### src/rtl/syn_audio_pkg.sv
// -----------------------------------------------------------------------------
// syn_audio_pkg
// Shared audio types for the capture path:
//   bps_t       - bits per sample selector (16 or 32 bit words)
//   pcm_data_t  - captured stereo sample, left channel in the upper half
//   fsm_state_t - states of the I2S capture FSM in syn_adc_cap
// Helpers:
//   word_len()  - number of bits in a channel word for a given bps_t
//   fmt_word()  - sign-extends 16-bit words to 32 bits, passes 32-bit words
// -----------------------------------------------------------------------------
package syn_audio_pkg;

    typedef enum logic {
        BPS_16 = 1'b0,
        BPS_32 = 1'b1
    } bps_t;

    typedef struct packed {
        logic [31:0] left;
        logic [31:0] right;
    } pcm_data_t;

    typedef enum logic [2:0] {
        IDLE   = 3'd0,
        SYNC   = 3'd1,
        SKIP_L = 3'd2,
        LEFT   = 3'd3,
        SKIP_R = 3'd4,
        RIGHT  = 3'd5
    } fsm_state_t;

    localparam logic [5:0] WORD_LEN_16 = 6'd16;
    localparam logic [5:0] WORD_LEN_32 = 6'd32;

    function automatic logic [5:0] word_len(input bps_t b);
        return (b == BPS_32) ? WORD_LEN_32 : WORD_LEN_16;
    endfunction

    function automatic logic [31:0] fmt_word(input bps_t b, input logic [31:0] w);
        return (b == BPS_32) ? w : {{16{w[15]}}, w[15:0]};
    endfunction

endpackage

### src/rtl/syn_sync_edge.sv
// -----------------------------------------------------------------------------
// syn_sync_edge
// Multi-flop synchronizer for an asynchronous single-bit input followed by a
// rising-edge detector on the synchronized value.
// Ports:
//   clk, rst_n - system clock, asynchronous active-low reset
//   din        - asynchronous input
//   rise       - one clk cycle high when the synchronized value goes 0 -> 1
// -----------------------------------------------------------------------------
module syn_sync_edge #(
    parameter int STAGES = 2
) (
    input  logic clk,
    input  logic rst_n,
    input  logic din,
    output logic rise
);

    logic [STAGES-1:0] sync_sr;
    logic              prev;

    always_ff @(posedge clk or negedge rst_n) begin
        if (!rst_n) begin
            sync_sr <= '0;
            prev    <= 1'b0;
        end else begin
            sync_sr <= {sync_sr[STAGES-2:0], din};
            prev    <= sync_sr[STAGES-1];
        end
    end

    assign rise = sync_sr[STAGES-1] & ~prev;

endmodule

### src/rtl/syn_adc_cap.sv
// -----------------------------------------------------------------------------
// syn_adc_cap
// I2S codec capture. bclk/lrc/dat are synchronized into the clk domain; every
// capture action happens in the clk cycle where a bclk rising edge is seen.
// A frame is a left word (lrc=0) followed by a right word (lrc=1); after the
// right word completes the stereo sample is offered on pcm_data/pcm_valid.
//
// Ports:
//   clk, rst_n        - system clock, asynchronous active-low reset
//   adc_en            - capture enable, low returns the FSM to IDLE
//   bps               - word size, sampled at each left-frame start
//   bclk/adc_lrc/adc_dat - codec serial interface (asynchronous)
//   pcm_data/pcm_valid/pcm_ready - output handshake
//   ovrflw            - sticky, a finished frame was dropped (output full)
//   frm_err           - sticky, lrc toggled before a channel word completed
//   err_clr           - pulse clearing ovrflw and frm_err (a new error wins)
//   dbg_state         - current FSM state, for observation only
//
// Output handshake: pcm_data is valid while pcm_valid=1 and is held stable
// until a cycle with pcm_valid=1 and pcm_ready=1, which is the transfer.
// A new frame may load in the transfer cycle itself; if the output is full
// and not being transferred, the new frame is dropped and ovrflw is set.
//
// Frame timing: the bclk edge on which lrc is first seen at its new level
// moves the FSM into SKIP_L/SKIP_R; the following edge is the one-bit delay
// slot and is skipped; the word bits start on the edge after that.
// -----------------------------------------------------------------------------
module syn_adc_cap
    import syn_audio_pkg::*;
#(
    parameter int SYNC_STAGES = 2
) (
    input  logic       clk,
    input  logic       rst_n,
    input  logic       adc_en,
    input  bps_t       bps,
    input  logic       bclk,
    input  logic       adc_lrc,
    input  logic       adc_dat,
    output pcm_data_t  pcm_data,
    output logic       pcm_valid,
    input  logic       pcm_ready,
    output logic       ovrflw,
    output logic       frm_err,
    input  logic       err_clr,
    output fsm_state_t dbg_state
);

    // ------------------------------------------------------------------
    // Input synchronization
    // ------------------------------------------------------------------
    logic                   bclk_rise;
    logic [SYNC_STAGES-1:0] lrc_sr;
    logic [SYNC_STAGES-1:0] dat_sr;
    logic                   lrc_s;
    logic                   dat_s;

    syn_sync_edge #(
        .STAGES(SYNC_STAGES)
    ) u_bclk_sync (
        .clk  (clk),
        .rst_n(rst_n),
        .din  (bclk),
        .rise (bclk_rise)
    );

    always_ff @(posedge clk or negedge rst_n) begin
        if (!rst_n) begin
            lrc_sr <= '0;
            dat_sr <= '0;
        end else begin
            lrc_sr <= {lrc_sr[SYNC_STAGES-2:0], adc_lrc};
            dat_sr <= {dat_sr[SYNC_STAGES-2:0], adc_dat};
        end
    end

    assign lrc_s = lrc_sr[SYNC_STAGES-1];
    assign dat_s = dat_sr[SYNC_STAGES-1];

    // ------------------------------------------------------------------
    // Capture FSM
    // ------------------------------------------------------------------
    fsm_state_t  state;
    bps_t        frame_bps;
    logic        lrc_last;    // lrc as seen on the previous bclk edge
    logic [5:0]  cnt;
    logic [30:0] shreg;       // bits so far; the incoming bit completes 32
    logic [31:0] lchnnl;

    logic        lrc_edge;
    logic [31:0] shift_nxt;
    logic [5:0]  cnt_nxt;
    logic [5:0]  len;
    logic        word_done;
    logic        in_word;
    logic        word_end;
    logic        right_done;
    logic        frm_evt;
    logic [31:0] rchnnl;

    assign lrc_edge   = lrc_s ^ lrc_last;
    assign shift_nxt  = {shreg, dat_s};
    assign cnt_nxt    = cnt + 6'd1;
    assign len        = word_len(frame_bps);
    assign word_done  = (cnt == len);
    assign in_word    = (state == LEFT) || (state == RIGHT);
    // The edge that delivers the last bit of a word (no lrc change on it).
    assign word_end   = adc_en && bclk_rise && in_word && !lrc_edge
                        && !word_done && (cnt_nxt == len);
    assign right_done = word_end && (state == RIGHT);
    assign frm_evt    = adc_en && bclk_rise && in_word && lrc_edge && !word_done;
    assign rchnnl     = fmt_word(frame_bps, shift_nxt);
    assign dbg_state  = state;

    always_ff @(posedge clk or negedge rst_n) begin
        if (!rst_n) begin
            state     <= IDLE;
            frame_bps <= BPS_16;
            lrc_last  <= 1'b0;
            cnt       <= '0;
            shreg     <= '0;
            lchnnl    <= '0;
        end else begin
            if (bclk_rise) begin
                lrc_last <= lrc_s;
            end
            if (!adc_en) begin
                state <= IDLE;
                cnt   <= '0;
                shreg <= '0;
            end else begin
                case (state)
                    IDLE: begin
                        state <= SYNC;
                    end
                    SYNC: begin
                        if (bclk_rise && lrc_last && !lrc_s) begin
                            state     <= SKIP_L;
                            frame_bps <= bps;
                        end
                    end
                    SKIP_L, SKIP_R: begin
                        if (bclk_rise) begin
                            state <= (state == SKIP_L) ? LEFT : RIGHT;
                            cnt   <= '0;
                            shreg <= '0;
                        end
                    end
                    LEFT, RIGHT: begin
                        if (bclk_rise) begin
                            if (lrc_edge) begin
                                // Inside a slot lrc can only move to the
                                // opposite channel, so any edge ends the slot.
                                if (!word_done) begin
                                    state <= SYNC;
                                end else if (state == LEFT) begin
                                    state <= SKIP_R;
                                end else begin
                                    state     <= SKIP_L;
                                    frame_bps <= bps;
                                end
                            end else if (!word_done) begin
                                shreg <= shift_nxt[30:0];
                                cnt   <= cnt_nxt;
                                if (word_end && state == LEFT) begin
                                    lchnnl <= fmt_word(frame_bps, shift_nxt);
                                end
                            end
                        end
                    end
                    default: begin
                        state <= IDLE;
                    end
                endcase
            end
        end
    end

    // ------------------------------------------------------------------
    // Output register and sticky error flags
    // ------------------------------------------------------------------
    always_ff @(posedge clk or negedge rst_n) begin
        if (!rst_n) begin
            pcm_data  <= '0;
            pcm_valid <= 1'b0;
            ovrflw    <= 1'b0;
            frm_err   <= 1'b0;
        end else begin
            if (right_done && (!pcm_valid || pcm_ready)) begin
                pcm_data  <= '{left: lchnnl, right: rchnnl};
                pcm_valid <= 1'b1;
            end else if (pcm_valid && pcm_ready) begin
                pcm_valid <= 1'b0;
            end

            if (right_done && pcm_valid && !pcm_ready) begin
                ovrflw <= 1'b1;
            end else if (err_clr) begin
                ovrflw <= 1'b0;
            end

            if (frm_evt) begin
                frm_err <= 1'b1;
            end else if (err_clr) begin
                frm_err <= 1'b0;
            end
        end
    end

endmodule

### config.mk
export PLATFORM = ihp-sg13g2
export DESIGN_NAME = syn_adc_cap
export DESIGN_NICKNAME = d
export VERILOG_FILES = /design/src/rtl/syn_audio_pkg.sv /design/src/rtl/syn_sync_edge.sv /design/src/rtl/syn_adc_cap.sv
export SDC_FILE = /design/constraint.sdc
export NUM_CORES = 1
export LEC_CHECK = 0
export ABC_AREA = 1
export BUFFER_PORTS_ARGS = -buffer_cell sg13g2_buf_4
export CORE_MARGIN = 20
export CORE_UTILIZATION = 52
export CTS_CLUSTER_DIAMETER = 30
export DETAILED_ROUTE_END_ITERATION = 7
export PLACE_DENSITY_LB_ADDON = 0.12
export SLEW_MARGIN = 10
export SYNTH_ARGS = -nofsm -noshare
export SYNTH_HDL_FRONTEND = slang
export SYNTH_SLANG_ARGS = --single-unit
export TNS_END_PERCENT = 50
### constraint.sdc
create_clock -name clk -period 1.14 [get_ports clk]
set_input_delay 0.285 -clock clk [delete_from_list [all_inputs] [get_ports clk]]
set_output_delay 0.285 -clock clk [all_outputs]
set_load 0.02 [all_outputs]
==> impl_results.html, run 1 <==
<table>
<tr><th>Metric</th><th>Value</th></tr>
<tr><th colspan="2">Hold path</th></tr>
<tr><td>Worst Hold Launch</td><td>err_clr</td></tr>
<tr><td>Hold Crit Class</td><td>in -&gt; reg</td></tr>
<tr><th colspan="2">Power and ir drop</th></tr>
<tr><td>Portion of total power attributed to sequential cells</td><td>0.486</td></tr>
<tr><td>Maximum resistive drop on vdd</td><td>11.5 mV</td></tr>
<tr><td>Portion of total power attributed to combinational logic</td><td>0.107</td></tr>
<tr><td>Sw frac</td><td>0.178</td></tr>
<tr><td>Overall power of the completed layout</td><td>14.8 mW</td></tr>
<tr><td>Int Power</td><td>12.1 mW</td></tr>
<tr><td>Part of the power in the clock network</td><td>0.406</td></tr>
<tr><td>Leakage component of the power</td><td>483 nW</td></tr>
<tr><td>Power per cell area</td><td>852 nW/um^2</td></tr>
<tr><td>Switching power</td><td>2.62 mW</td></tr>
<tr><th colspan="2">Clock network</th></tr>
<tr><td>CTS root buffer</td><td>buf_8</td></tr>
<tr><td>Sinks on the clock net</td><td>148</td></tr>
<tr><td>CTS clock-pin slew for the worst setup and hold paths</td><td>0.02 ns</td></tr>
<tr><td>Clock tree from TritonCTS</td><td>done</td></tr>
<tr><td>Max Buffers Root-to-Sink</td><td>3</td></tr>
<tr><td>Clock latency on the worst-skew pair</td><td>0.37 ns</td></tr>
<tr><td>Number of levels in the clock H-tree</td><td>5</td></tr>
<tr><td>Number of buffers created by CTS</td><td>49</td></tr>
<tr><th colspan="2">Critical path</th></tr>
<tr><td>Reg-to-reg slack, setup</td><td>-0.19 ns</td></tr>
<tr><td>Critical Path AT</td><td>1.58 ns</td></tr>
<tr><td>Reg-to-Reg Start</td><td>lrc_sr[1]</td></tr>
<tr><td>Largest driver fanout on the critical path</td><td>8</td></tr>
<tr><td>Slowest-stage cell, CP</td><td>dfrbpq_2</td></tr>
<tr><td>Required time of the critical path</td><td>1.39 ns</td></tr>
<tr><td>Slowest cell delay on critical path</td><td>0.18 ns</td></tr>
<tr><td>Sequence of cells on the critical path</td><td>xor2_1 &gt; nor2_1 &gt; nand2_1 &gt; nor3_2 &gt; buf_2 &gt; nand3_1 &gt; buf_8 &gt; buf_16 &gt; buf_16 &gt; nand2_2 &gt; nand2_1</td></tr>
<tr><td>Reg2Reg Depth</td><td>11</td></tr>
<tr><td>End point of the critical path</td><td>pcm_data[19]</td></tr>
<tr><td>Category of the worst setup path launch point</td><td>flip-flop</td></tr>
<tr><td>Category of the worst setup path capture point</td><td>flip-flop</td></tr>
<tr><td>Setup Crit Path Kind</td><td>reg -&gt; reg</td></tr>
<tr><td>Worst R2R End</td><td>pcm_data[19]</td></tr>
<tr><td>Worst setup path startpoint</td><td>lrc_sr[1]</td></tr>
<tr><th colspan="2">Logic synthesis</th></tr>
<tr><td>Flop and latch count out of synthesis</td><td>148</td></tr>
<tr><td>XOR/XNOR Fraction of Synth Area</td><td>0.00610</td></tr>
<tr><td>Area fraction of the dominant cell type after synthesis</td><td>0.609</td></tr>
<tr><td>Post-synth top area cell</td><td>dfrbpq_1</td></tr>
<tr><td>Synthesized instance count</td><td>712</td></tr>
<tr><td>Mux cell area share after synthesis</td><td>0.00152</td></tr>
<tr><td>Share of the yosys chip area belonging to registers</td><td>0.609</td></tr>
<tr><td>Post-Syn Nets</td><td>721</td></tr>
<tr><td>Mapped Area</td><td>11900 um^2</td></tr>
<tr><td>Mean instance size in the synthesized netlist</td><td>16.7 um^2</td></tr>
<tr><td>Unique masters post-synth</td><td>23</td></tr>
<tr><td>Dominant combinational cell family by area after synthesis</td><td>simple AND/OR/NAND/NOR gates</td></tr>
<tr><td>Most instantiated cells after synthesis</td><td>nand2_1 (257), dfrbpq_1 (148), o21ai_1 (77), nand4_1 (65), inv_1 (46)</td></tr>
<tr><td>Post-synthesis simple-gate area fraction</td><td>0.244</td></tr>
<tr><td>Total of warnings raised by yosys</td><td>1</td></tr>
<tr><td>Compound-Gate Fraction of Synth Area</td><td>0.0743</td></tr>
<tr><td>Top FF cell, synth</td><td>dfrbpq_1</td></tr>
<tr><td>Most common cell in the netlist</td><td>nand2_1</td></tr>
<tr><td>Synth top area cells</td><td>dfrbpq_1 (61%), nand2_1 (16%), nand4_1 (5.9%), o21ai_1 (5.9%), inv_1 (2.1%)</td></tr>
<tr><th colspan="2">GRT</th></tr>
<tr><td>Antenna violations before repair</td><td>0</td></tr>
<tr><td>GRT Util Overall</td><td>0.0913</td></tr>
<tr><td>Largest net degree at the start of global routing</td><td>17</td></tr>
<tr><td>Via count of the first global-routing pass</td><td>5845</td></tr>
<tr><td>Wire length of the first global-routing pass</td><td>38.9 mm</td></tr>
<tr><td>Sum of overflow across all layers after global routing</td><td>0</td></tr>
<tr><th colspan="2">Place</th></tr>
<tr><td>Placed wire-length estimate</td><td>17.5 mm</td></tr>
<tr><td>Placer Congestion</td><td>0.509</td></tr>
<tr><td>Number of buffers inserted by port buffering</td><td>78</td></tr>
<tr><td>Worst slack at placement</td><td>-0.307 ns</td></tr>
<tr><td>Total cell area at the placement stage</td><td>14400 um^2</td></tr>
<tr><th colspan="2">Finish</th></tr>
<tr><td>Multi-input gate area</td><td>4280 um^2</td></tr>
<tr><td>Total of fill cells in the finished design</td><td>845</td></tr>
<tr><td>Area growth from synthesis to final layout</td><td>45.7%</td></tr>
<tr><td>Footprint of the flip-flops and latches</td><td>7270 um^2</td></tr>
<tr><td>Final nets</td><td>979</td></tr>
<tr><td>Final design instance area without fill</td><td>17300 um^2</td></tr>
<tr><td>Antenna diode instance count</td><td>0</td></tr>
<tr><td>Fraction of final layout cells sized beyond drive strength 1</td><td>0.359</td></tr>
<tr><th colspan="2">Job</th></tr>
<tr><td># Max-Cap Violations</td><td>0</td></tr>
<tr><th colspan="2">Die</th></tr>
<tr><td>Overall die height</td><td>191 um</td></tr>
<tr><td>Die outline width</td><td>191 um</td></tr>
<tr><td>I/O pin cnt</td><td>79</td></tr>
<tr><td>Floorplan die area</td><td>36600 um^2</td></tr>
<tr><td>Area of the placeable core</td><td>22200 um^2</td></tr>
<tr><td>Tapcells</td><td>0</td></tr>
<tr><td>Initial cell density of the core</td><td>0.536</td></tr>
<tr><td>Row cnt</td><td>39</td></tr>
<tr><th colspan="2">STA</th></tr>
<tr><td>Actual slew at the worst max-slew pin</td><td>0.231 ns</td></tr>
<tr><td>Pins Over Slew Limit</td><td>0</td></tr>
<tr><td>Final setup violation count</td><td>138</td></tr>
<tr><td>Highest clock rate</td><td>749 MHz</td></tr>
<tr><td>Count of endpoints failing hold in the final timing report</td><td>0</td></tr>
<tr><td>RSZ-0062 raised after global routing</td><td>yes</td></tr>
<tr><td>Min Clock Period, post-route</td><td>1.33 ns</td></tr>
<tr><td>Max-slew headroom at the worst pin</td><td>0.908</td></tr>
<tr><td>Worst Skew</td><td>0.00638 ns</td></tr>
<tr><td>Number of max-fanout violations in the final report</td><td>1</td></tr>
<tr><td>Worst Setup Slack, final</td><td>-0.194 ns</td></tr>
<tr><td>Hold_ws</td><td>0.0757 ns</td></tr>
<tr><td>Final period utilization</td><td>1.17</td></tr>
<tr><th colspan="2">Routing</th></tr>
<tr><td>Vias</td><td>5851</td></tr>
<tr><td>Count of antenna-violating nets left after detailed routing</td><td>0</td></tr>
<tr><td>Drt total wl</td><td>25.1 mm</td></tr>
<tr><td>Ratio of routed vias to standard cells</td><td>5.97</td></tr>
<tr><td>Remaining DRCs</td><td>0</td></tr>
<tr><td>Number of design-rule violations left by the first detailed-router iteration</td><td>326</td></tr>
<tr><td>Average wire per cell in the routed design</td><td>25.6 um</td></tr>
<tr><td>Detailed-routing iteration count for the pre-antenna-repair pass</td><td>4</td></tr>
<tr><th colspan="2">Run status</th></tr>
<tr><td>Violated checks</td><td>fanout limit, setup timing</td></tr>
<tr><td>Run status</td><td>complete, but fails checks</td></tr>
</table>
-- area by class of cell --
type | count | share of cell area
Multi-Input combinational cell | 463 | 0.247
Sequential cell | 148 | 0.419
Inverter | 46 | 0.0151
Clock inverter | 12 | 0.00377
Timing Repair Buffer | 262 | 0.228
Clock buffer | 49 | 0.0868
-- worst max-delay path, delay by kind of cell, from the launching register on --
kind          cells  cell delay, ns
buf+inv           4            0.42
simple gates      6            0.49
xor+xnor          1            0.13
flops             1            0.18
-- power groups by stage --
stage	logic, mW	registers [mW]	clock network [mW]
after floorplan	0.598	7.24	0
after global placement	1.10	7.23	0
after detailed placement	1.14	7.23	0
after CTS	1.39	7.18	6.04
after global routing	1.69	7.19	6.30
final	1.58	7.18	6.00
-- logic make-up (layout without fill, tap and decap cells) --
kind of cell | count (synthesis) | count (layout)
simple gates | 360 | 360
flops | 148 | 148
buf+inv | 101 | 369
compound gates | 97 | 97
xor+xnor | 5 | 5
mux | 1 | 1
-- through the flow --
stage / std cells / utilization / setup TNS, ns
after floorplan: 712 / - / -11.64
after global placement: 896 / 0.646 / -18.06
after detailed placement: 898 / 0.646 / -29.26
after CTS: 970 / 0.755 / -11.99
after global routing: 980 / 0.780 / -24.29
final: 980 / 0.780 / -16.28
-- layer usage --
metal / global-route usage / vias up / share of wire / wire length (um)
Metal5: 0 / - / 0.00028 / 7
Metal2: 0.243 / 2701 / 0.56 / 14000
Metal4: 0.00111 / 4 / 0.032 / 791
Metal3: 0.134 / 157 / 0.41 / 10300
Metal1: - / 2989 / - / -
-- state kept, by name, indices dropped and copies added (netlist names), 2 cells and up --
| register | cells |
|---|---|
| shreg | 31 |
| cnt | 6 |
| u_bclk_sync.sync_sr | 2 |
| dat_sr | 2 |
| pcm_data | 64 |
| lrc_sr | 2 |
| dbg_state | 3 |
| lchnnl | 32 |
-- worst min path at each step --
stage / depth (start not counted) / endpoint
floorplan: 0 / dat_sr[1]
global placement: 0 / u_bclk_sync.sync_sr[1]
detailed placement: 0 / lrc_sr[1]
CTS: 2 / frm_err
global route: 2 / frm_err
finish: 2 / frm_err
-- placed cells by master (no fill, tap or decap), drive strengths merged --
cell	instances
a21o	1
a21oi	19
buf	308
dfrbpq	148
dlygate4sd3	3
inv	58
mux2	1
nand2	258
nand2b	7
nand3	7
nand3b	1
nand4	65
nor2	12
nor2b	4
nor3	5
o21ai	77
or2	1
xnor2	3
xor2	2
-- what timing repair did --
action,in CTS,in global routing
resized for setup,108,81
pin swaps,35,26
setup buffers,11,12
hold endpoints to repair,3,0
setup endpoints to repair,140,140
hold buffers,3,0
(Power assumes the default switching activity.)
==> run 2, diff against run 1 <==
CORE_UTILIZATION = 53   (was 52)
CTS_BUF_LIST = sg13g2_buf_4 sg13g2_buf_8   (was not set)
==> run 2 against run 1 <==
The run still ends with fanout limit, setup timing unresolved. Design area down 2.2%. Register-to-register slack improved by 0.03 ns. Power down 9.8%. Critical path type unchanged.
==> impl_results.html, run 2 (same netlist as run 1, synthesis figures left out) <==
<table>
<tr><th>Metric</th><th>Value</th></tr>
<tr><th colspan="2">Run status</th></tr>
<tr><td>Run status</td><td>complete, but fails checks</td></tr>
<tr><td>Violated checks</td><td>fanout limit, setup timing</td></tr>
<tr><th colspan="2">Routing</th></tr>
<tr><td>Detailed-routing iteration count for the pre-antenna-repair pass</td><td>5 (+1)</td></tr>
<tr><td>Number of design-rule violations left by the first detailed-router iteration</td><td>333 (+2.1%)</td></tr>
<tr><td>Drt total wl</td><td>25.0 mm (-0.52%)</td></tr>
<tr><td>Remaining DRCs</td><td>0 (unchanged)</td></tr>
<tr><td>Vias</td><td>5853 (+0.034%)</td></tr>
<tr><td>Average wire per cell in the routed design</td><td>25.7 um (+0.30%)</td></tr>
<tr><td>Count of antenna-violating nets left after detailed routing</td><td>0 (unchanged)</td></tr>
<tr><td>Ratio of routed vias to standard cells</td><td>6.02 (+0.86%)</td></tr>
<tr><th colspan="2">Finish</th></tr>
<tr><td>Final design instance area without fill</td><td>17000 um^2 (-2.2%)</td></tr>
<tr><td>Multi-input gate area</td><td>4330 um^2 (+1.2%)</td></tr>
<tr><td>Leading registers by flop count</td><td>pcm_data x64, lchnnl x32, shreg x31</td></tr>
<tr><td>Footprint of the flip-flops and latches</td><td>7260 um^2 (about the same)</td></tr>
<tr><td>Leading cell type in the layout, fill and taps excluded</td><td>nand2_1</td></tr>
<tr><td>Number of flip-flops under the largest register name</td><td>64 (unchanged)</td></tr>
<tr><td>Most frequent cells in the layout</td><td>nand2_1 (144), dfrbpq_1 (143), nand2_2 (114), buf_8 (90), buf_4 (83)</td></tr>
<tr><td>Area growth from synthesis to final layout</td><td>42.5%</td></tr>
<tr><td>Antenna diode instance count</td><td>0 (unchanged)</td></tr>
<tr><td>Largest register by flop count</td><td>pcm_data</td></tr>
<tr><td>Fraction of final layout cells sized beyond drive strength 1</td><td>0.378 (+0.0184)</td></tr>
<tr><td>Total of fill cells in the finished design</td><td>826 (-2.2%)</td></tr>
<tr><td>Final nets</td><td>971 (-0.82%)</td></tr>
<tr><th colspan="2">Clock network</th></tr>
<tr><td>Number of levels in the clock H-tree</td><td>5 (unchanged)</td></tr>
<tr><td>CTS clock-pin slew for the worst setup and hold paths</td><td>0.02 ns (about the same)</td></tr>
<tr><td>Number of buffers created by CTS</td><td>49 (unchanged)</td></tr>
<tr><td>Max Buffers Root-to-Sink</td><td>3 (unchanged)</td></tr>
<tr><td>Clock latency on the worst-skew pair</td><td>0.30 ns (-0.07 ns)</td></tr>
<tr><td>Clock tree from TritonCTS</td><td>done</td></tr>
<tr><td>Count of hold buffers inserted by post-cts repair</td><td>0 (-3)</td></tr>
<tr><td>Sinks on the clock net</td><td>148 (unchanged)</td></tr>
<tr><td>CTS root buffer</td><td>buf_8</td></tr>
<tr><th colspan="2">Critical path</th></tr>
<tr><td>Required time of the critical path</td><td>1.32 ns (-0.07 ns)</td></tr>
<tr><td>Critical Path AT</td><td>1.48 ns (-0.10 ns)</td></tr>
<tr><td>Reg2Reg Depth</td><td>10 (-1)</td></tr>
<tr><td>Category of the worst setup path capture point</td><td>flip-flop</td></tr>
<tr><td>Reg-to-Reg Start</td><td>dbg_state[1]</td></tr>
<tr><td>Reg-to-reg slack, setup</td><td>-0.16 ns (+0.03 ns)</td></tr>
<tr><td>Worst R2R End</td><td>pcm_data[16]</td></tr>
<tr><td>Largest driver fanout on the critical path</td><td>8 (unchanged)</td></tr>
<tr><td>Setup Crit Path Kind</td><td>reg -&gt; reg</td></tr>
<tr><td>Worst setup path startpoint</td><td>dbg_state[1]</td></tr>
<tr><td>End point of the critical path</td><td>pcm_data[16]</td></tr>
<tr><td>Category of the worst setup path launch point</td><td>flip-flop</td></tr>
<tr><th colspan="2">Die</th></tr>
<tr><td>Initial cell density of the core</td><td>0.555 (+0.0194)</td></tr>
<tr><td>Die outline width</td><td>190 um (-0.75%)</td></tr>
<tr><td>Overall die height</td><td>190 um (-0.75%)</td></tr>
<tr><td>Floorplan die area</td><td>36000 um^2 (-1.5%)</td></tr>
<tr><td>Area of the placeable core</td><td>21400 um^2 (-3.5%)</td></tr>
<tr><td>Row cnt</td><td>38 (-2.6%)</td></tr>
<tr><td>I/O pin cnt</td><td>79 (unchanged)</td></tr>
<tr><td>Tapcells</td><td>0 (unchanged)</td></tr>
<tr><th colspan="2">STA</th></tr>
<tr><td>Worst Setup Slack, final</td><td>-0.163 ns (+0.0311 ns)</td></tr>
<tr><td>Hold_ws</td><td>0.0716 ns (-0.00410 ns)</td></tr>
<tr><td>Max-slew headroom at the worst pin</td><td>0.915 (+0.00711)</td></tr>
<tr><td>Worst Skew</td><td>0.00847 ns (+0.00210 ns)</td></tr>
<tr><td>Actual slew at the worst max-slew pin</td><td>0.213 ns (-0.0178 ns)</td></tr>
<tr><td>Min Clock Period, post-route</td><td>1.30 ns (-0.0311 ns)</td></tr>
<tr><td>Count of endpoints failing hold in the final timing report</td><td>0 (unchanged)</td></tr>
<tr><td>Pins Over Slew Limit</td><td>0 (unchanged)</td></tr>
<tr><td>Final setup violation count</td><td>135 (-2.2%)</td></tr>
<tr><td>Highest clock rate</td><td>767 MHz (+2.4%)</td></tr>
<tr><td>Number of max-fanout violations in the final report</td><td>1 (unchanged)</td></tr>
<tr><td>RSZ-0062 raised after global routing</td><td>yes</td></tr>
<tr><td>Final period utilization</td><td>1.14 (-0.0273)</td></tr>
<tr><th colspan="2">Power and ir drop</th></tr>
<tr><td>Overall power of the completed layout</td><td>13.3 mW (-9.8%)</td></tr>
<tr><td>Leakage component of the power</td><td>446 nW (-7.7%)</td></tr>
<tr><td>Maximum resistive drop on vdd</td><td>14.3 mV (+25%)</td></tr>
<tr><td>Power per cell area</td><td>786 nW/um^2 (-7.7%)</td></tr>
<tr><th colspan="2">GRT</th></tr>
<tr><td>GRT Util Overall</td><td>0.0925 (+0.00120)</td></tr>
<tr><td>Top Usage Layer GRT</td><td>Metal2</td></tr>
<tr><td>Largest net degree at the start of global routing</td><td>17 (unchanged)</td></tr>
<tr><td>Metal2 capacity usage during global routing</td><td>0.245 (+0.00192)</td></tr>
<tr><td>Wire length of the first global-routing pass</td><td>39.1 mm (+0.67%)</td></tr>
<tr><td>Via count of the first global-routing pass</td><td>5910 (+1.1%)</td></tr>
<tr><td>Metal4 usage</td><td>0.000495 (-0.000614)</td></tr>
<tr><td>Sum of overflow across all layers after global routing</td><td>0 (unchanged)</td></tr>
<tr><td>Metal3 layer usage reported by global route</td><td>0.137 (+0.00296)</td></tr>
<tr><td>Antenna violations before repair</td><td>0 (unchanged)</td></tr>
<tr><th colspan="2">Job</th></tr>
<tr><td># Max-Cap Violations</td><td>0 (unchanged)</td></tr>
<tr><th colspan="2">Place</th></tr>
<tr><td>Total cell area at the placement stage</td><td>14400 um^2 (+0.52%)</td></tr>
<tr><td>Placed wire-length estimate</td><td>17.1 mm (-2.1%)</td></tr>
<tr><td>Number of buffers inserted by port buffering</td><td>78 (unchanged)</td></tr>
<tr><td>Placer Congestion</td><td>0.499 (-2.1%)</td></tr>
<tr><td>Worst slack at placement</td><td>-0.247 ns (+0.0600 ns)</td></tr>
<tr><th colspan="2">Hold path</th></tr>
<tr><td>Hold Crit Class</td><td>in -&gt; reg</td></tr>
</table>
[run 2: cell types whose count changed in the layout (fill, tap and decap cells not counted), moves of 3 or more]
cell / delta
nand2_1: -14
buf_4: -11
dlygate4sd3_1: -3
nand2_2: +14
dfrbpq_2: -4
buf_2: +7
dfrbpq_1: +4
buf_1: -8
buf_16: -18
buf_8: +25
[run 2: metal layers]
metal | wire (um) | part of all wire
Metal2 | 13800 | 0.55
Metal3 | 10200 | 0.41
Metal4 | 902 | 0.036
Metal5 | 27 | 0.0011
[run 2: area by class of cell]
cell class                      instances  area share
Clock buffer                           49      0.0682
Clock inverter                         12     0.00385
Inverter                               46      0.0153
Multi-Input combinational cell        463       0.256
Sequential cell                       148       0.428
Timing Repair Buffer                  254       0.229
[run 2: worst min path at each step]
stage / from / to / cells after the start
after global routing: adc_lrc / lrc_sr[0] / 1
after CTS: adc_lrc / lrc_sr[0] / 1
after detailed placement: u_bclk_sync.sync_sr[0] / u_bclk_sync.sync_sr[1] / 0
after floorplan: dat_sr[0] / dat_sr[1] / 0
after global placement: lrc_sr[0] / lrc_sr[1] / 0
final: adc_dat / dat_sr[0] / 1
[run 2: power by group]
group	total, mW	switching (mW)	internal, mW
registers	7.18	0.0410	7.14
clock network	4.84	1.67	3.17
logic	1.31	0.709	0.596
total	13.3	2.42	10.9
[run 2: critical path, cell delays in order (launching register included)]
cell and delay [ns]:
dfrbpq_2 0.19, inv_2 0.03, nand3_1 0.10, nand2_2 0.06
nand3_1 0.10, nor3_2 0.15, buf_1 0.13, buf_8 0.10
buf_2 0.12, nand4_1 0.15, nand2_2 0.06
[run 2: what timing repair did]
| item | 4_1_cts | 5_1_grt |
|---|---|---|
| gates resized for setup | 103 | 82 |
| setup buffers | 11 | 5 |
| pin swaps | 12 | 10 |
| endpoints found under the setup margin | 136 | 140 |
| hold endpoints to repair | 0 | 0 |
[run 2: per-stage QoR]
step | TNS, ns | instances | utilization
after detailed placement | -22.93 | 897 | 0.673
after global placement | -15.70 | 897 | 0.673
after floorplan | -11.64 | 712 | -
final | -13.95 | 972 | 0.791
after global routing | -27.91 | 972 | 0.791
after CTS | -10.19 | 969 | 0.769
==> run 3, diff against run 2 <==
SYNTH_HIERARCHICAL = 1   (was not set)
==> run 3 against run 2 <==
The run still ends with fanout limit, setup timing unresolved. Global-route usage shrank 0.10 points. Setup slack worse by 0.024 ns. Routed wire length shrank 0.32%. Sequential power barely moved. Cell count up 2.5%. Non-clock buffer count increased by 25. Largest cell class unchanged.
==> impl_results.html, run 3 <==
<table>
<tr><th>Metric</th><th>Value</th></tr>
<tr><th colspan="2">STA</th></tr>
<tr><td>Final setup violation count</td><td>138 (+2.2%)</td></tr>
<tr><td>RSZ-0062 raised after global routing</td><td>yes</td></tr>
<tr><td>Number of max-fanout violations in the final report</td><td>1 (unchanged)</td></tr>
<tr><td>Actual slew at the worst max-slew pin</td><td>0.239 ns (+0.0264 ns)</td></tr>
<tr><td>Final period utilization</td><td>1.16 (+0.0212)</td></tr>
<tr><td>Worst Setup Slack, final</td><td>-0.188 ns (-0.0242 ns)</td></tr>
<tr><td>Hold_ws</td><td>0.0719 ns (+0.000287 ns)</td></tr>
<tr><td>Highest clock rate</td><td>753 MHz (-1.8%)</td></tr>
<tr><td>Pins Over Slew Limit</td><td>0 (unchanged)</td></tr>
<tr><td>Count of endpoints failing hold in the final timing report</td><td>0 (unchanged)</td></tr>
<tr><td>Worst Skew</td><td>0.0114 ns (+0.00291 ns)</td></tr>
<tr><td>Max-slew headroom at the worst pin</td><td>0.905 (-0.0105)</td></tr>
<tr><td>Min Clock Period, post-route</td><td>1.33 ns (+0.0242 ns)</td></tr>
<tr><th colspan="2">Power and ir drop</th></tr>
<tr><td>Leakage component of the power</td><td>488 nW (+9.4%)</td></tr>
<tr><td>Overall power of the completed layout</td><td>13.7 mW (+2.7%)</td></tr>
<tr><td>Maximum resistive drop on vdd</td><td>23.1 mV (+61%)</td></tr>
<tr><td>Power per cell area</td><td>810 nW/um^2 (+3.1%)</td></tr>
<tr><th colspan="2">Clock network</th></tr>
<tr><td>Clock tree from TritonCTS</td><td>done</td></tr>
<tr><td>CTS root buffer</td><td>buf_8</td></tr>
<tr><td>Number of levels in the clock H-tree</td><td>5 (unchanged)</td></tr>
<tr><td>Clock latency on the worst-skew pair</td><td>0.30 ns (about the same)</td></tr>
<tr><td>Sinks on the clock net</td><td>148 (unchanged)</td></tr>
<tr><td>Max Buffers Root-to-Sink</td><td>3 (unchanged)</td></tr>
<tr><td>CTS clock-pin slew for the worst setup and hold paths</td><td>0.03 ns (about the same)</td></tr>
<tr><td>Number of buffers created by CTS</td><td>49 (unchanged)</td></tr>
<tr><th colspan="2">Hold path</th></tr>
<tr><td>Worst Hold Launch</td><td>bclk</td></tr>
<tr><td>Hold Crit Class</td><td>in -&gt; reg</td></tr>
<tr><th colspan="2">Critical path</th></tr>
<tr><td>Worst R2R End</td><td>shreg[21]</td></tr>
<tr><td>Worst setup path startpoint</td><td>dbg_state[2]</td></tr>
<tr><td>End point of the critical path</td><td>shreg[21]</td></tr>
<tr><td>Sequence of cells on the critical path</td><td>inv_2 &gt; nand3_1 &gt; nand2_2 &gt; buf_1 &gt; nand2b_1 &gt; o21ai_1 &gt; nand2_2 &gt; buf_8 &gt; buf_8 &gt; o21ai_1</td></tr>
<tr><td>Category of the worst setup path capture point</td><td>flip-flop</td></tr>
<tr><td>Critical Path AT</td><td>1.48 ns (about the same)</td></tr>
<tr><td>Category of the worst setup path launch point</td><td>flip-flop</td></tr>
<tr><td>Slowest cell delay on critical path</td><td>0.19 ns (about the same)</td></tr>
<tr><td>Reg-to-Reg Start</td><td>dbg_state[2]</td></tr>
<tr><td>Required time of the critical path</td><td>1.29 ns (-0.03 ns)</td></tr>
<tr><td>Largest driver fanout on the critical path</td><td>8 (unchanged)</td></tr>
<tr><td>Reg-to-reg slack, setup</td><td>-0.19 ns (-0.02 ns)</td></tr>
<tr><td>Setup Crit Path Kind</td><td>reg -&gt; reg</td></tr>
<tr><td>Reg2Reg Depth</td><td>10 (unchanged)</td></tr>
<tr><td>Slowest-stage cell, CP</td><td>dfrbpq_2</td></tr>
<tr><th colspan="2">Place</th></tr>
<tr><td>Number of cells in the design after placement</td><td>903 (+0.67%)</td></tr>
<tr><td>Placed wire-length estimate</td><td>17.2 mm (+0.50%)</td></tr>
<tr><td>Worst slack at placement</td><td>-0.179 ns (+0.0671 ns)</td></tr>
<tr><td>Number of buffers inserted by port buffering</td><td>78 (unchanged)</td></tr>
<tr><td>Placer Congestion</td><td>0.513 (+2.9%)</td></tr>
<tr><th colspan="2">Finish</th></tr>
<tr><td>Footprint of the flip-flops and latches</td><td>7270 um^2 (+0.10%)</td></tr>
<tr><td>Final nets</td><td>994 (+2.4%)</td></tr>
<tr><td>Area growth from synthesis to final layout</td><td>41.2%</td></tr>
<tr><td>Largest register by flop count</td><td>pcm_data</td></tr>
<tr><td>Core utilization of the finished layout</td><td>0.765 (-0.0253)</td></tr>
<tr><td>Most frequent cells in the layout</td><td>nand2_1 (141), dfrbpq_1 (139), buf_1 (95), buf_8 (92), nand2_2 (84)</td></tr>
<tr><td>Post-Layout Cell Count</td><td>996 (+2.5%)</td></tr>
<tr><td>Leading registers by flop count</td><td>pcm_data x64, lchnnl x32, shreg x31</td></tr>
<tr><td>Multi-input gate area</td><td>4240 um^2 (-2.1%)</td></tr>
<tr><td>Total of fill cells in the finished design</td><td>862 (+4.4%)</td></tr>
<tr><td>Fraction of final layout cells sized beyond drive strength 1</td><td>0.339 (-0.0382)</td></tr>
<tr><td>Leading cell type in the layout, fill and taps excluded</td><td>nand2_1</td></tr>
<tr><td>Antenna diode instance count</td><td>0 (unchanged)</td></tr>
<tr><td>Number of flip-flops under the largest register name</td><td>64 (unchanged)</td></tr>
<tr><th colspan="2">Die</th></tr>
<tr><td>Area of the placeable core</td><td>22100 um^2 (+3.0%)</td></tr>
<tr><td>Die outline width</td><td>190 um (+0.22%)</td></tr>
<tr><td>Floorplan die area</td><td>36200 um^2 (+0.44%)</td></tr>
<tr><td>Tapcells</td><td>0 (unchanged)</td></tr>
<tr><td>Row cnt</td><td>39 (+2.6%)</td></tr>
<tr><td>Overall die height</td><td>190 um (+0.22%)</td></tr>
<tr><td>I/O pin cnt</td><td>79 (unchanged)</td></tr>
<tr><td>Initial cell density of the core</td><td>0.542 (-0.0129)</td></tr>
<tr><th colspan="2">GRT</th></tr>
<tr><td>Sum of overflow across all layers after global routing</td><td>0 (unchanged)</td></tr>
<tr><td>Antenna violations before repair</td><td>0 (unchanged)</td></tr>
<tr><td>Largest net degree at the start of global routing</td><td>17 (unchanged)</td></tr>
<tr><td>Wire length of the first global-routing pass</td><td>38.8 mm (-0.77%)</td></tr>
<tr><td>Metal4 usage</td><td>0.00260 (+0.00210)</td></tr>
<tr><td>Metal3 layer usage reported by global route</td><td>0.144 (+0.00696)</td></tr>
<tr><td>GRT Util Overall</td><td>0.0914 (-0.00103)</td></tr>
<tr><td>Metal2 capacity usage during global routing</td><td>0.229 (-0.0157)</td></tr>
<tr><td>Via count of the first global-routing pass</td><td>6004 (+1.6%)</td></tr>
<tr><td>Top Usage Layer GRT</td><td>Metal2</td></tr>
<tr><th colspan="2">Logic synthesis</th></tr>
<tr><td>Unique masters post-synth</td><td>25 (+8.7%)</td></tr>
<tr><td>Post-Syn Nets</td><td>720 (-0.14%)</td></tr>
<tr><td>Synth top area cells</td><td>dfrbpq_1 (61%), nand2_1 (14%), o21ai_1 (6.0%), nand4_1 (5.8%), nand3_1 (2.8%)</td></tr>
<tr><td>Total of warnings raised by yosys</td><td>4 (+3)</td></tr>
<tr><td>Top FF cell, synth</td><td>dfrbpq_1</td></tr>
<tr><td>Most instantiated cells after synthesis</td><td>nand2_1 (224), dfrbpq_1 (148), o21ai_1 (79), nand4_1 (64), inv_1 (44)</td></tr>
<tr><td>Most common cell in the netlist</td><td>nand2_1</td></tr>
<tr><td>Mean instance size in the synthesized netlist</td><td>16.8 um^2 (+0.71%)</td></tr>
<tr><td>Post-synth top area cell</td><td>dfrbpq_1</td></tr>
<tr><td>Share of the yosys chip area belonging to registers</td><td>0.606 (-0.00342)</td></tr>
<tr><td>Synthesized instance count</td><td>711 (-0.14%)</td></tr>
<tr><td>Area fraction of the dominant cell type after synthesis</td><td>0.606 (-0.00342)</td></tr>
<tr><td>Mapped Area</td><td>12000 um^2 (+0.56%)</td></tr>
<tr><td>Flop and latch count out of synthesis</td><td>148 (unchanged)</td></tr>
<tr><th colspan="2">Routing</th></tr>
<tr><td>Count of antenna-violating nets left after detailed routing</td><td>0 (unchanged)</td></tr>
<tr><td>Vias</td><td>5842 (-0.19%)</td></tr>
<tr><td>Drt total wl</td><td>24.9 mm (-0.32%)</td></tr>
<tr><td>Remaining DRCs</td><td>0 (unchanged)</td></tr>
<tr><td>Ratio of routed vias to standard cells</td><td>5.87 (-2.6%)</td></tr>
<tr><td>Number of design-rule violations left by the first detailed-router iteration</td><td>303 (-9.0%)</td></tr>
<tr><td>Average wire per cell in the routed design</td><td>25.0 um (-2.7%)</td></tr>
<tr><td>Detailed-routing iteration count for the pre-antenna-repair pass</td><td>4 (-1)</td></tr>
<tr><th colspan="2">Job</th></tr>
<tr><td># Max-Cap Violations</td><td>0 (unchanged)</td></tr>
<tr><th colspan="2">Run status</th></tr>
<tr><td>Run status</td><td>complete, but fails checks</td></tr>
<tr><td>Violated checks</td><td>fanout limit, setup timing</td></tr>
</table>
## run 3: per-layer routing
| layer | share of wire | wire [um] | up-vias |
|---|---|---|---|
| Metal4 | 0.031 | 778 | 2 |
| Metal2 | 0.54 | 13400 | 2661 |
| Metal3 | 0.43 | 10600 | 135 |
| Metal5 | 0.00084 | 21 | - |
| Metal1 | - | - | 3044 |
## run 3: power by group
group	switching, mW	total [mW]	internal, mW
Clock	1.66	4.83	3.17
Combinational	0.805	1.67	0.865
Sequential	0.0490	7.18	7.13
## run 3: worst min path at each step
stage / endpoint / slack [ns] / depth (start not counted)
floorplan: dat_sr[1] / 0.18 / 0
global placement: lrc_sr[1] / 0.18 / 0
detailed placement: u_bclk_sync/sync_sr[1] / 0.19 / 0
CTS: u_bclk_sync/sync_sr[0] / 0.05 / 1
global route: u_bclk_sync/sync_sr[0] / 0.03 / 1
finish: u_bclk_sync/sync_sr[0] / 0.07 / 1
## run 3: final cells by class
type,count,share of cell area
sequential,148,0.430
multi-input combinational,461,0.251
timing repair buffer,279,0.231
clock buffer,49,0.0684
inverter,46,0.0156
clock inverter,13,0.00419
## run 3: cell families (layout without fill, tap and decap cells)
| group | after synthesis | after routing | synth area share |
|---|---|---|---|
| simple gates | 357 | 357 | 0.246 |
| flops | 148 | 148 | 0.606 |
| buf+inv | 102 | 387 | 0.0661 |
| compound gates | 99 | 99 | 0.0757 |
| xor+xnor | 5 | 5 | 0.00607 |
## run 3: worst max-delay path: cells and delay by family (launching register included)
kind	cells	cell delay (ns)
simple gates	4	0.42
buf+inv	4	0.32
flops	1	0.19
compound gates	2	0.25
## run 3: metrics by stage
stage / setup TNS, ns / area [um^2]
5_1_grt: -29.35 / 16900
3_3_place_gp: -11.25 / 14300
6_report: -18.54 / 16900
2_1_floorplan: -13.54 / 12000
3_5_place_dp: -16.52 / 14300
4_1_cts: -8.23 / 16200
## run 3: timing repair
action,4_1_cts,5_1_grt
endpoints found under the setup margin,134,138
resized for setup,73,103
setup buffers,22,11
pin swaps,42,16
hold buffers,0,0
